`config.mk`:
```
export PLATFORM = ihp-sg13g2
export DESIGN_NAME = hpdcache_victim_cyclic_set_flat
export DESIGN_NICKNAME = d
export VERILOG_FILES = /design/src/rtl/hpdcache_victim_cyclic_set.sv /design/src/rtl/hpdcache_victim_cyclic_set_if.sv /design/src/flat_wrapper.sv
export SDC_FILE = /design/constraint.sdc
export NUM_CORES = 1
export LEC_CHECK = 0
export BUFFER_PORTS_ARGS = -buffer_cell sg13g2_buf_2
export CAP_MARGIN = 30
export CORE_MARGIN = 20
export CORE_UTILIZATION = 48
export DETAILED_ROUTE_END_ITERATION = 10
export GPL_ROUTABILITY_DRIVEN = 0
export HOLD_SLACK_MARGIN = 0.06
export PLACE_DENSITY_LB_ADDON = 0.15
export SLEW_MARGIN = 5
export SYNTH_ARGS = -nofsm -noshare
export SYNTH_HDL_FRONTEND = slang
export SYNTH_SLANG_ARGS = --single-unit
```
`constraint.sdc`:
```
create_clock -name clk_i -period 1.7 [get_ports clk_i]
set_input_delay 0.085 -clock clk_i [delete_from_list [all_inputs] [get_ports clk_i]]
set_output_delay 0.085 -clock clk_i [all_outputs]
set_load 0.01 [all_outputs]
```
`src/rtl/hpdcache_victim_cyclic_set.sv`:
```
// Cyclic (round-robin) victim selector with per-set or global wrap-around pointers,
// optional clean-first preference and hit-protect pointer advance.
package hpdcache_victim_cyclic_set_pkg;
  typedef struct packed {
    int unsigned sets;
    int unsigned ways;
  } hpdcache_user_cfg_t;

  typedef struct packed {
    hpdcache_user_cfg_t u;
    int unsigned        wayIndexWidth;
  } hpdcache_cfg_t;

  localparam hpdcache_cfg_t HPDcacheCfgDefault = '{
    u: '{sets: 32'd4, ways: 32'd4},
    wayIndexWidth: 32'd2
  };
endpackage

module hpdcache_victim_cyclic_set
  import hpdcache_victim_cyclic_set_pkg::*;
#(
  parameter hpdcache_cfg_t HPDcacheCfg = HPDcacheCfgDefault,
  parameter bit            PerSetPtr   = 1'b1
) (
  input  logic                         clk_i,
  input  logic                         rst_ni,
  hpdcache_victim_cyclic_set_if.slave  bus_io
);
  localparam int unsigned Ways    = HPDcacheCfg.u.ways;
  localparam int unsigned Sets    = HPDcacheCfg.u.sets;
  localparam int unsigned WayIdxW = HPDcacheCfg.wayIndexWidth;
  localparam int unsigned NumPtrs = PerSetPtr ? Sets : 1;
  localparam int unsigned PtrIdxW = (NumPtrs > 1) ? $clog2(NumPtrs) : 1;

  typedef logic [WayIdxW-1:0] way_idx_t;
  typedef logic [PtrIdxW-1:0] ptr_idx_t;

  // Increment with explicit wrap so non-power-of-2 way counts stay in range.
  function automatic way_idx_t wrap_inc(input way_idx_t x);
    return (32'(x) == Ways - 1) ? '0 : x + way_idx_t'(1);
  endfunction

  // First set bit of vec searching p, p+1, ..., Ways-1, 0, ..., p-1; MSB of result = found.
  function automatic logic [WayIdxW:0] circ_first(input logic [Ways-1:0] vec, input way_idx_t p);
    logic        found;
    way_idx_t    idx;
    way_idx_t    idx_j;
    int unsigned j;
    found = 1'b0;
    idx   = '0;
    for (int unsigned k = 0; k < Ways; k++) begin
      j = 32'(p) + k;
      if (j >= Ways) j = j - Ways;
      idx_j = way_idx_t'(j);
      if (!found && vec[idx_j]) begin
        found = 1'b1;
        idx   = idx_j;
      end
    end
    return {found, idx};
  endfunction

  way_idx_t ptr_q [NumPtrs];
  way_idx_t ptr_d [NumPtrs];

  logic [Ways-1:0]  unused_ways, cand_ways, clean_ways;
  logic [WayIdxW:0] search;
  way_idx_t         sel_ptr, victim_idx, updt_idx;
  logic             victim_rot;
  ptr_idx_t         sel_pidx, updt_pidx;
  logic             unused_wback;

  assign unused_wback = ^bus_io.sel_dir_wback_i;

  assign sel_pidx  = PerSetPtr ? ptr_idx_t'(bus_io.sel_victim_set_i) : '0;
  assign updt_pidx = PerSetPtr ? ptr_idx_t'(bus_io.updt_set_i) : '0;
  assign sel_ptr   = ptr_q[sel_pidx];

  assign unused_ways = ~bus_io.sel_dir_fetch_i & ~bus_io.sel_dir_valid_i;
  assign cand_ways   = ~bus_io.sel_dir_fetch_i & bus_io.sel_dir_valid_i;
  assign clean_ways  = cand_ways & ~bus_io.sel_dir_dirty_i;

  // Victim priority: unused (lowest index), then clean-first, then any candidate.
  always_comb begin
    search     = '0;
    victim_rot = 1'b0;
    if (|unused_ways) begin
      search = circ_first(unused_ways, '0);
    end else if (bus_io.cfg_skip_dirty_i && |clean_ways) begin
      search     = circ_first(clean_ways, sel_ptr);
      victim_rot = 1'b1;
    end else if (|cand_ways) begin
      search     = circ_first(cand_ways, sel_ptr);
      victim_rot = 1'b1;
    end
    victim_idx = search[WayIdxW-1:0];
    bus_io.sel_victim_way_o = search[WayIdxW] ? (Ways'(1) << victim_idx) : '0;
  end

  // Index of the (assumed one-hot) accessed way.
  always_comb begin
    updt_idx = '0;
    for (int unsigned k = 0; k < Ways; k++) begin
      if (bus_io.updt_way_i[way_idx_t'(k)]) updt_idx = updt_idx | way_idx_t'(k);
    end
  end

  // Pointer next state; the selection commit is applied last so it wins on a shared entry.
  always_comb begin
    ptr_d = ptr_q;
    if (bus_io.ptr_clr_i) begin
      for (int unsigned s = 0; s < NumPtrs; s++) ptr_d[s] = '0;
    end else begin
      if (bus_io.updt_i && bus_io.cfg_hit_protect_i && |bus_io.updt_way_i &&
          (updt_idx == ptr_q[updt_pidx])) begin
        ptr_d[updt_pidx] = wrap_inc(ptr_q[updt_pidx]);
      end
      if (bus_io.sel_victim_i && victim_rot) begin
        ptr_d[sel_pidx] = wrap_inc(victim_idx);
      end
    end
  end

  // Pointer state with asynchronous clear.
  always_ff @(posedge clk_i or negedge rst_ni) begin
    if (!rst_ni) begin
      for (int unsigned s = 0; s < NumPtrs; s++) ptr_q[s] <= '0;
    end else begin
      for (int unsigned s = 0; s < NumPtrs; s++) ptr_q[s] <= ptr_d[s];
    end
  end
endmodule

```
`src/rtl/hpdcache_victim_cyclic_set_if.sv`:
```
// Victim-selection request/response bundle for the cyclic victim selector.
interface hpdcache_victim_cyclic_set_if #(
  parameter int unsigned Sets = 4,
  parameter int unsigned Ways = 4
);
  localparam int unsigned SetW = (Sets > 1) ? $clog2(Sets) : 1;

  logic              updt_i;
  logic [SetW-1:0]   updt_set_i;
  logic [Ways-1:0]   updt_way_i;
  logic              sel_victim_i;
  logic [Ways-1:0]   sel_dir_valid_i;
  logic [Ways-1:0]   sel_dir_wback_i;
  logic [Ways-1:0]   sel_dir_dirty_i;
  logic [Ways-1:0]   sel_dir_fetch_i;
  logic [SetW-1:0]   sel_victim_set_i;
  logic              cfg_skip_dirty_i;
  logic              cfg_hit_protect_i;
  logic              ptr_clr_i;
  logic [Ways-1:0]   sel_victim_way_o;

  modport master (
    output updt_i, updt_set_i, updt_way_i, sel_victim_i, sel_dir_valid_i, sel_dir_wback_i,
           sel_dir_dirty_i, sel_dir_fetch_i, sel_victim_set_i, cfg_skip_dirty_i,
           cfg_hit_protect_i, ptr_clr_i,
    input  sel_victim_way_o
  );

  modport slave (
    input  updt_i, updt_set_i, updt_way_i, sel_victim_i, sel_dir_valid_i, sel_dir_wback_i,
           sel_dir_dirty_i, sel_dir_fetch_i, sel_victim_set_i, cfg_skip_dirty_i,
           cfg_hit_protect_i, ptr_clr_i,
    output sel_victim_way_o
  );
endinterface

```
`src/flat_wrapper.sv`:
```
// flat-port wrapper written by rule: the top's interface ports become plain ports
module hpdcache_victim_cyclic_set_flat import hpdcache_victim_cyclic_set_pkg::*;
#(
  parameter hpdcache_cfg_t HPDcacheCfg = HPDcacheCfgDefault,
  parameter bit            PerSetPtr   = 1'b1
)
  (clk_i, rst_ni, bus_io_updt_i, bus_io_updt_set_i, bus_io_updt_way_i, bus_io_sel_victim_i, bus_io_sel_dir_valid_i, bus_io_sel_dir_wback_i, bus_io_sel_dir_dirty_i, bus_io_sel_dir_fetch_i, bus_io_sel_victim_set_i, bus_io_cfg_skip_dirty_i, bus_io_cfg_hit_protect_i, bus_io_ptr_clr_i, bus_io_sel_victim_way_o);
  hpdcache_victim_cyclic_set_if #(.Sets(4), .Ways(4)) bus_io_i ();
  input  logic clk_i;
  input  logic rst_ni;
  input wire logic [$bits(bus_io_i.updt_i)-1:0] bus_io_updt_i;
  input wire logic [$bits(bus_io_i.updt_set_i)-1:0] bus_io_updt_set_i;
  input wire logic [$bits(bus_io_i.updt_way_i)-1:0] bus_io_updt_way_i;
  input wire logic [$bits(bus_io_i.sel_victim_i)-1:0] bus_io_sel_victim_i;
  input wire logic [$bits(bus_io_i.sel_dir_valid_i)-1:0] bus_io_sel_dir_valid_i;
  input wire logic [$bits(bus_io_i.sel_dir_wback_i)-1:0] bus_io_sel_dir_wback_i;
  input wire logic [$bits(bus_io_i.sel_dir_dirty_i)-1:0] bus_io_sel_dir_dirty_i;
  input wire logic [$bits(bus_io_i.sel_dir_fetch_i)-1:0] bus_io_sel_dir_fetch_i;
  input wire logic [$bits(bus_io_i.sel_victim_set_i)-1:0] bus_io_sel_victim_set_i;
  input wire logic [$bits(bus_io_i.cfg_skip_dirty_i)-1:0] bus_io_cfg_skip_dirty_i;
  input wire logic [$bits(bus_io_i.cfg_hit_protect_i)-1:0] bus_io_cfg_hit_protect_i;
  input wire logic [$bits(bus_io_i.ptr_clr_i)-1:0] bus_io_ptr_clr_i;
  output wire logic [$bits(bus_io_i.sel_victim_way_o)-1:0] bus_io_sel_victim_way_o;
  assign bus_io_i.updt_i = bus_io_updt_i;
  assign bus_io_i.updt_set_i = bus_io_updt_set_i;
  assign bus_io_i.updt_way_i = bus_io_updt_way_i;
  assign bus_io_i.sel_victim_i = bus_io_sel_victim_i;
  assign bus_io_i.sel_dir_valid_i = bus_io_sel_dir_valid_i;
  assign bus_io_i.sel_dir_wback_i = bus_io_sel_dir_wback_i;
  assign bus_io_i.sel_dir_dirty_i = bus_io_sel_dir_dirty_i;
  assign bus_io_i.sel_dir_fetch_i = bus_io_sel_dir_fetch_i;
  assign bus_io_i.sel_victim_set_i = bus_io_sel_victim_set_i;
  assign bus_io_i.cfg_skip_dirty_i = bus_io_cfg_skip_dirty_i;
  assign bus_io_i.cfg_hit_protect_i = bus_io_cfg_hit_protect_i;
  assign bus_io_i.ptr_clr_i = bus_io_ptr_clr_i;
  assign bus_io_sel_victim_way_o = bus_io_i.sel_victim_way_o;
  hpdcache_victim_cyclic_set #(.HPDcacheCfg(HPDcacheCfg), .PerSetPtr(PerSetPtr)) u_core (.clk_i(clk_i), .rst_ni(rst_ni), .bus_io(bus_io_i));
endmodule
```
**Yosys cells after proc, flatten, opt, wreduce, memory -nomap -nowiden**

Index checks and enable logic that the tools add are counted.

- Word-level logic and storage cells: 179
- Register bits after elaboration: 8

- Bitwise operators: 8
- Multiplexer cells: 109
- $lt $le $gt $ge: 16
- Add/subtract/negate cells: 9
- Eq/ne operators: 3
- Reductions and logical operators: 29
- Shift operators: 1

Operators with widths:

| kind | number |
|---|---|
| $mux 2 | 44 |
| $mux 1 | 43 |
| $mux 8 | 4 |
| $lt 2x3->1 const B | 8 |
| $bmux 1 s2 | 8 |
| $bwmux 8 | 2 |
| $logic_and 1x1->1 | 16 |
| $reduce_or 4->1 | 4 |
| $ge 3x3->1 const B | 5 |
| $and 4x4->4 | 3 |
| $not 4->4 | 3 |
| $logic_not 1->1 | 9 |
| $mux 3 | 3 |
| $bmux 2 s2 | 2 |
| $demux 2 s2 | 2 |
| $sub 2x1->2 const B | 4 |
| $add 2x2->3 const B | 2 |
| $lt 3x1->1 const B | 2 |
| $not 2->3 | 2 |
| $add 2x1->2 const B | 2 |
| $eq 2x2->1 const B | 2 |
| $mux 4 | 1 |
| $shl 1x2->4 const A | 1 |
| $add 2x1->3 const B | 1 |
| other kinds (2) | 2 |

**Depth between registers and ports, before layout**

- Depth after elaboration: 38
- Depth in mapped cells: 9

**Worst setup path after synthesis**

OpenSTA, ideal clock, no wires.

- Path type: register -> register
- Start point: register u_core.ptr_q[5] (netlist name)
- End point: register u_core.ptr_q[5] (netlist name)
- Slack: 0.325 ns
- Required time: 1.568 ns
- Stages on the path, launching flop included: 10
- Data arrival time: 1.243 ns
- Clock period less this slack: 1.375 ns
- Path through: dfrbpq_1 > mux4_1 > buf_8 > nor3_1 > nor4_1 > a21oi_1 > a221oi_1 > buf_2 > xor2_1 > a21oi_1

RTL lines:

| what | RTL line | RTL |
|---|---|---|
| start: declaration | hpdcache_victim_cyclic_set.sv:64 | `way_idx_t ptr_q [NumPtrs];` |

**Worst setup path after layout**

- Start point: register u_core.ptr_q[5] (netlist name)
- End point: output port bus_io_sel_victim_way_o[0]

- Word-level cells in the longest chain between the ends: 34

Ends and longest elaborated chain:

| what | RTL line | RTL |
|---|---|---|
| $bmux 2 s2 (*) | hpdcache_victim_cyclic_set.sv:78 | `assign sel_ptr = ptr_q[sel_pidx];` |
| $mux 2 (implied by the code) (*) (2 in series) | hpdcache_victim_cyclic_set.sv:78 |  |
| $ge 2x3->1 or $sub 2x1->2 (tied branches) | hpdcache_victim_cyclic_set.sv:54 | `if (j >= Ways) j = j - Ways;` |
| $mux 2 | hpdcache_victim_cyclic_set.sv:54 |  |
| $mux 2 | hpdcache_victim_cyclic_set.sv:93 | `end else if (\|cand_ways) begin` |
| $mux 2 | hpdcache_victim_cyclic_set.sv:90 | `end else if (bus_io.cfg_skip_dirty_i && \|clean_ways) begin` |
| $mux 2 | hpdcache_victim_cyclic_set.sv:88 | `if (\|unused_ways) begin` |
| $bmux 1 s2 | hpdcache_victim_cyclic_set.sv:56 | `if (!found && vec[idx_j]) begin` |
| (+17 left out) | n/a |  |
| $logic_not 1->1 | hpdcache_victim_cyclic_set.sv:56 |  |
| $logic_and 1x1->1 | hpdcache_victim_cyclic_set.sv:56 |  |
| $mux 2 | hpdcache_victim_cyclic_set.sv:56 |  |
| $mux 3 | hpdcache_victim_cyclic_set.sv:93 |  |
| $mux 3 (*) | hpdcache_victim_cyclic_set.sv:90 |  |
| $mux 3 (*) | hpdcache_victim_cyclic_set.sv:88 |  |
| $shl 1x2->4 | hpdcache_victim_cyclic_set.sv:98 | `bus_io.sel_victim_way_o = search[WayIdxW] ? (Ways'(1) << victim_idx) : '0;` |
| $mux 4 (*) | hpdcache_victim_cyclic_set.sv:98 |  |
| end: declaration | flat_wrapper.sv:23 | `output wire logic [$bits(bus_io_i.sel_victim_way_o)-1:0] bus_io_sel_victim_way_o;` |

Mark *: on every way between the ends. The rest lies on a longest branch, timed or not. The select of a mux whose other input is x is not followed.

==> metrics.yaml <==
clock_network:
  clock_latency_ns: 0.14
  clk_pin_slew_ns: 0.04
  clkSinkCount: 8
  h-tree-depth: 1
  cts_tree: "done"
  cts_inserted_buffers: 3
  root_buffer: "buf_2"
  cts_hold_buf: 0
  clk_path_buf_depth: 2
layout:
  largest_reg_flops: 8
  post-route-util_pct: 64.7
  multi_input_area_mm2: 0.00149
  top_regs: "u_core.ptr_q: 8 flops"
  regMostFlops: "u_core.ptr_q"
  seq_area_um2: 399
  syn2layout_area_growth_pct: 26.3
  final_cells: 205
  fin_nets: 238
  antennaDiodeCount: 0
  layout-drive-gt1-share_pct: 24.9
  nFillCells: 208
detailed_routing:
  avgViaCountPerCell: 6.23
  drt-pass1-iter-count: 4
  drc_errors: 0
  vias: 1277
  avgRoutedWirePerCell_um: 23.5
  wirelength_um: 4810
  ant_nets: 0
  drt_iter0_markers: 34
global_routing:
  grt_max_degree: 9
  antenna_found_initial: 0
  grt_first_pass_wirelength_um: 7700
  grt-ovfl-total: 0
  grt_pass1_vias: 1283
  grtUsageTotal_pct: 6.17
sta:
  finalClockSkew_ns: 0.00174
  rsz0062_at_grt: "yes"
  final.min_clock_period_ns: 1.66
  tightestPinTransition_ns: 0.239
  fin_crit_sh_pct: 97.6
  drv_slew: 0
  clock.fmax_mhz: 603
  drv_fanout: 0
  finalWorstSetupSlack_ns: 0.0416
  hold_viol: 0
  setup_viol: 0
  maxSlewHeadroom_pct: 90.5
yosys:
  synth.avg_cell_area_um2: 12.9
  yosys.area_share.simple_pct: 40.9
  synthCells: 152
  yosysSeqAreaShare_pct: 20.0
  yosys.area.top_type_share_pct: 20.0
  ys_warn_count: 1
  synth-seq-cells: 8
  yosysTopAreaCell: "dfrbpq_1"
  synth_xor_area_share_pct: 5.18
  syn_nets: 183
  muxShareOfSynthArea_pct: 17.0
  syn_area_mm2: 0.00196
  synth.most_common_cell: "nor2_1"
  synth-main-ff-cell: "dfrbpq_1"
  synth_comb_area_leader: "simple AND/OR/NAND/NOR gates"
  synth_common_cells: "nor2_1, nand3_1, inv_1"
  synth_area_leaders: "dfrbpq_1, mux2_1, nor2_1"
  synth_compound_area_share_pct: 11.1
  synth_cell_types: 29
setup_path:
  required_ns: 1.62
  cp.arrival_ns: 1.57
  cp-start-kind: "flop"
  critical_path.endpoint_type: "output pin"
  rr_startpoint: "u_core.ptr_q[5]"
  critPathMaxFanout: 8
  critPathKind: "reg2out"
  worstSetupStartpoint: "u_core.ptr_q[5]"
die:
  dieArea_mm2: 0.0108
  num_rows: 16
  core_mm2: 0.00383
  die-width_um: 104
  nWellTaps: 0
  floorplan.initialDensity_pct: 51.2
  num_io_pins: 35
  fp.dieH_um: 104
flow_run:
  maxCapViolCount: 0
power:
  power_density_mw_per_mm2: 201
  peakVddDrop_mv: 1.10
  p_leak_nw: 97.0
place:
  dpl.cell_count: 186
  port_buffers: 30
  place_ws_ns: -0.0205
  dpl.hpwl_um: 3940
status:
  outcome: "finished, final reports clean"
min_path:
  worstHoldPathType: "in2async"
[metrics by stage]
stage | area (µm²) | TNS, ns | total power, mW | hold WS (ns)
after CTS | 2310 | 0 | 0.481 | 0.186
after global placement | 2260 | 0 | 0.407 | 0.331
after detailed placement | 2260 | -0.0205 | 0.413 | 0.333
after global routing | 2480 | -0.138 | 0.522 | 0.182
after floorplan | 1960 | 0 | 0.354 | 0.182
final | 2480 | 0 | 0.498 | 0.187
[worst paths after layout]
kind | depth (start not counted) | slack, ns | end
worst min-delay path | 1 | 0.19 | u_core.ptr_q[1]
worst max-delay path | 11 | 0.04 | bus_io_sel_victim_way_o[0]
worst max register to register | 10 | 0.09 | u_core.ptr_q[0]
min in group clk_i | 4 | 0.21 | u_core.ptr_q[7]
max in group asynchronous | 1 | 1.49 | u_core.ptr_q[6]
worst min register to register | 3 | 0.46 | u_core.ptr_q[4]
[cells in the final DEF, fill, tap and decap left out, types with 3 or more instances in the layout]
master and count:
a21oi_1 7, a221oi_1 3, a22oi_1 4, and3_1 3, buf_1 16, buf_2 38, dfrbpq_1 4, dfrbpq_2 4
inv_1 11, mux2_1 10, mux4_1 4, nand2_1 9, nand2b_1 4, nand3_1 14, nand4_1 7, nor2_1 23
nor2b_1 3, nor3_1 4, o21ai_1 5, or4_1 6, xor2_1 7
[critical path: stages (launching register included)]
cell and delay, ns:
dfrbpq_2 0.20, mux4_1 0.23, buf_4 0.10, buf_8 0.08, buf_2 0.09, o21ai_1 0.11, a21oi_1 0.09, or4_1 0.18
nand3_1 0.06, buf_2 0.09, and3_1 0.12, buf_2 0.08
[kinds of logic (layout without fill, tap and decap cells)]
kind of cell,count (synthesis),in the layout
flip-flops,8,8
XOR/XNOR,7,7
AO/OA/AOI/OAI,21,21
AND/OR/NAND/NOR,86,86
multiplexers,14,14
buffers and inverters,16,69
[timing repair]
action	in CTS	in global routing
pin swaps	0	9
setup buffers	2	14
setup endpoints to repair	4	9
gates resized for setup	1	14
[layer usage]
layer | track usage [%] | vias up | wire [µm]
Metal1 | - | 674 | -
Metal2 | 16.3 | 572 | 2610
Metal3 | 9.35 | 31 | 2050
Metal4 | 0 | 0 | 152
Metal5 | 0 | - | 0
[final cells by class]
| class | count | area share (%) |
|---|---|---|
| clock buffers | 3 | 1.10 |
| inverters | 12 | 2.85 |
| multi-input cells | 128 | 60.0 |
| flip-flops and latches | 8 | 16.1 |
| repair buffers | 54 | 20.0 |
[where the power goes]
part / switching [mW] / internal [mW]
registers: 0.00195 / 0.260
clock network: 0.0327 / 0.0347
logic: 0.0879 / 0.0809
(Power assumes the default switching activity.)
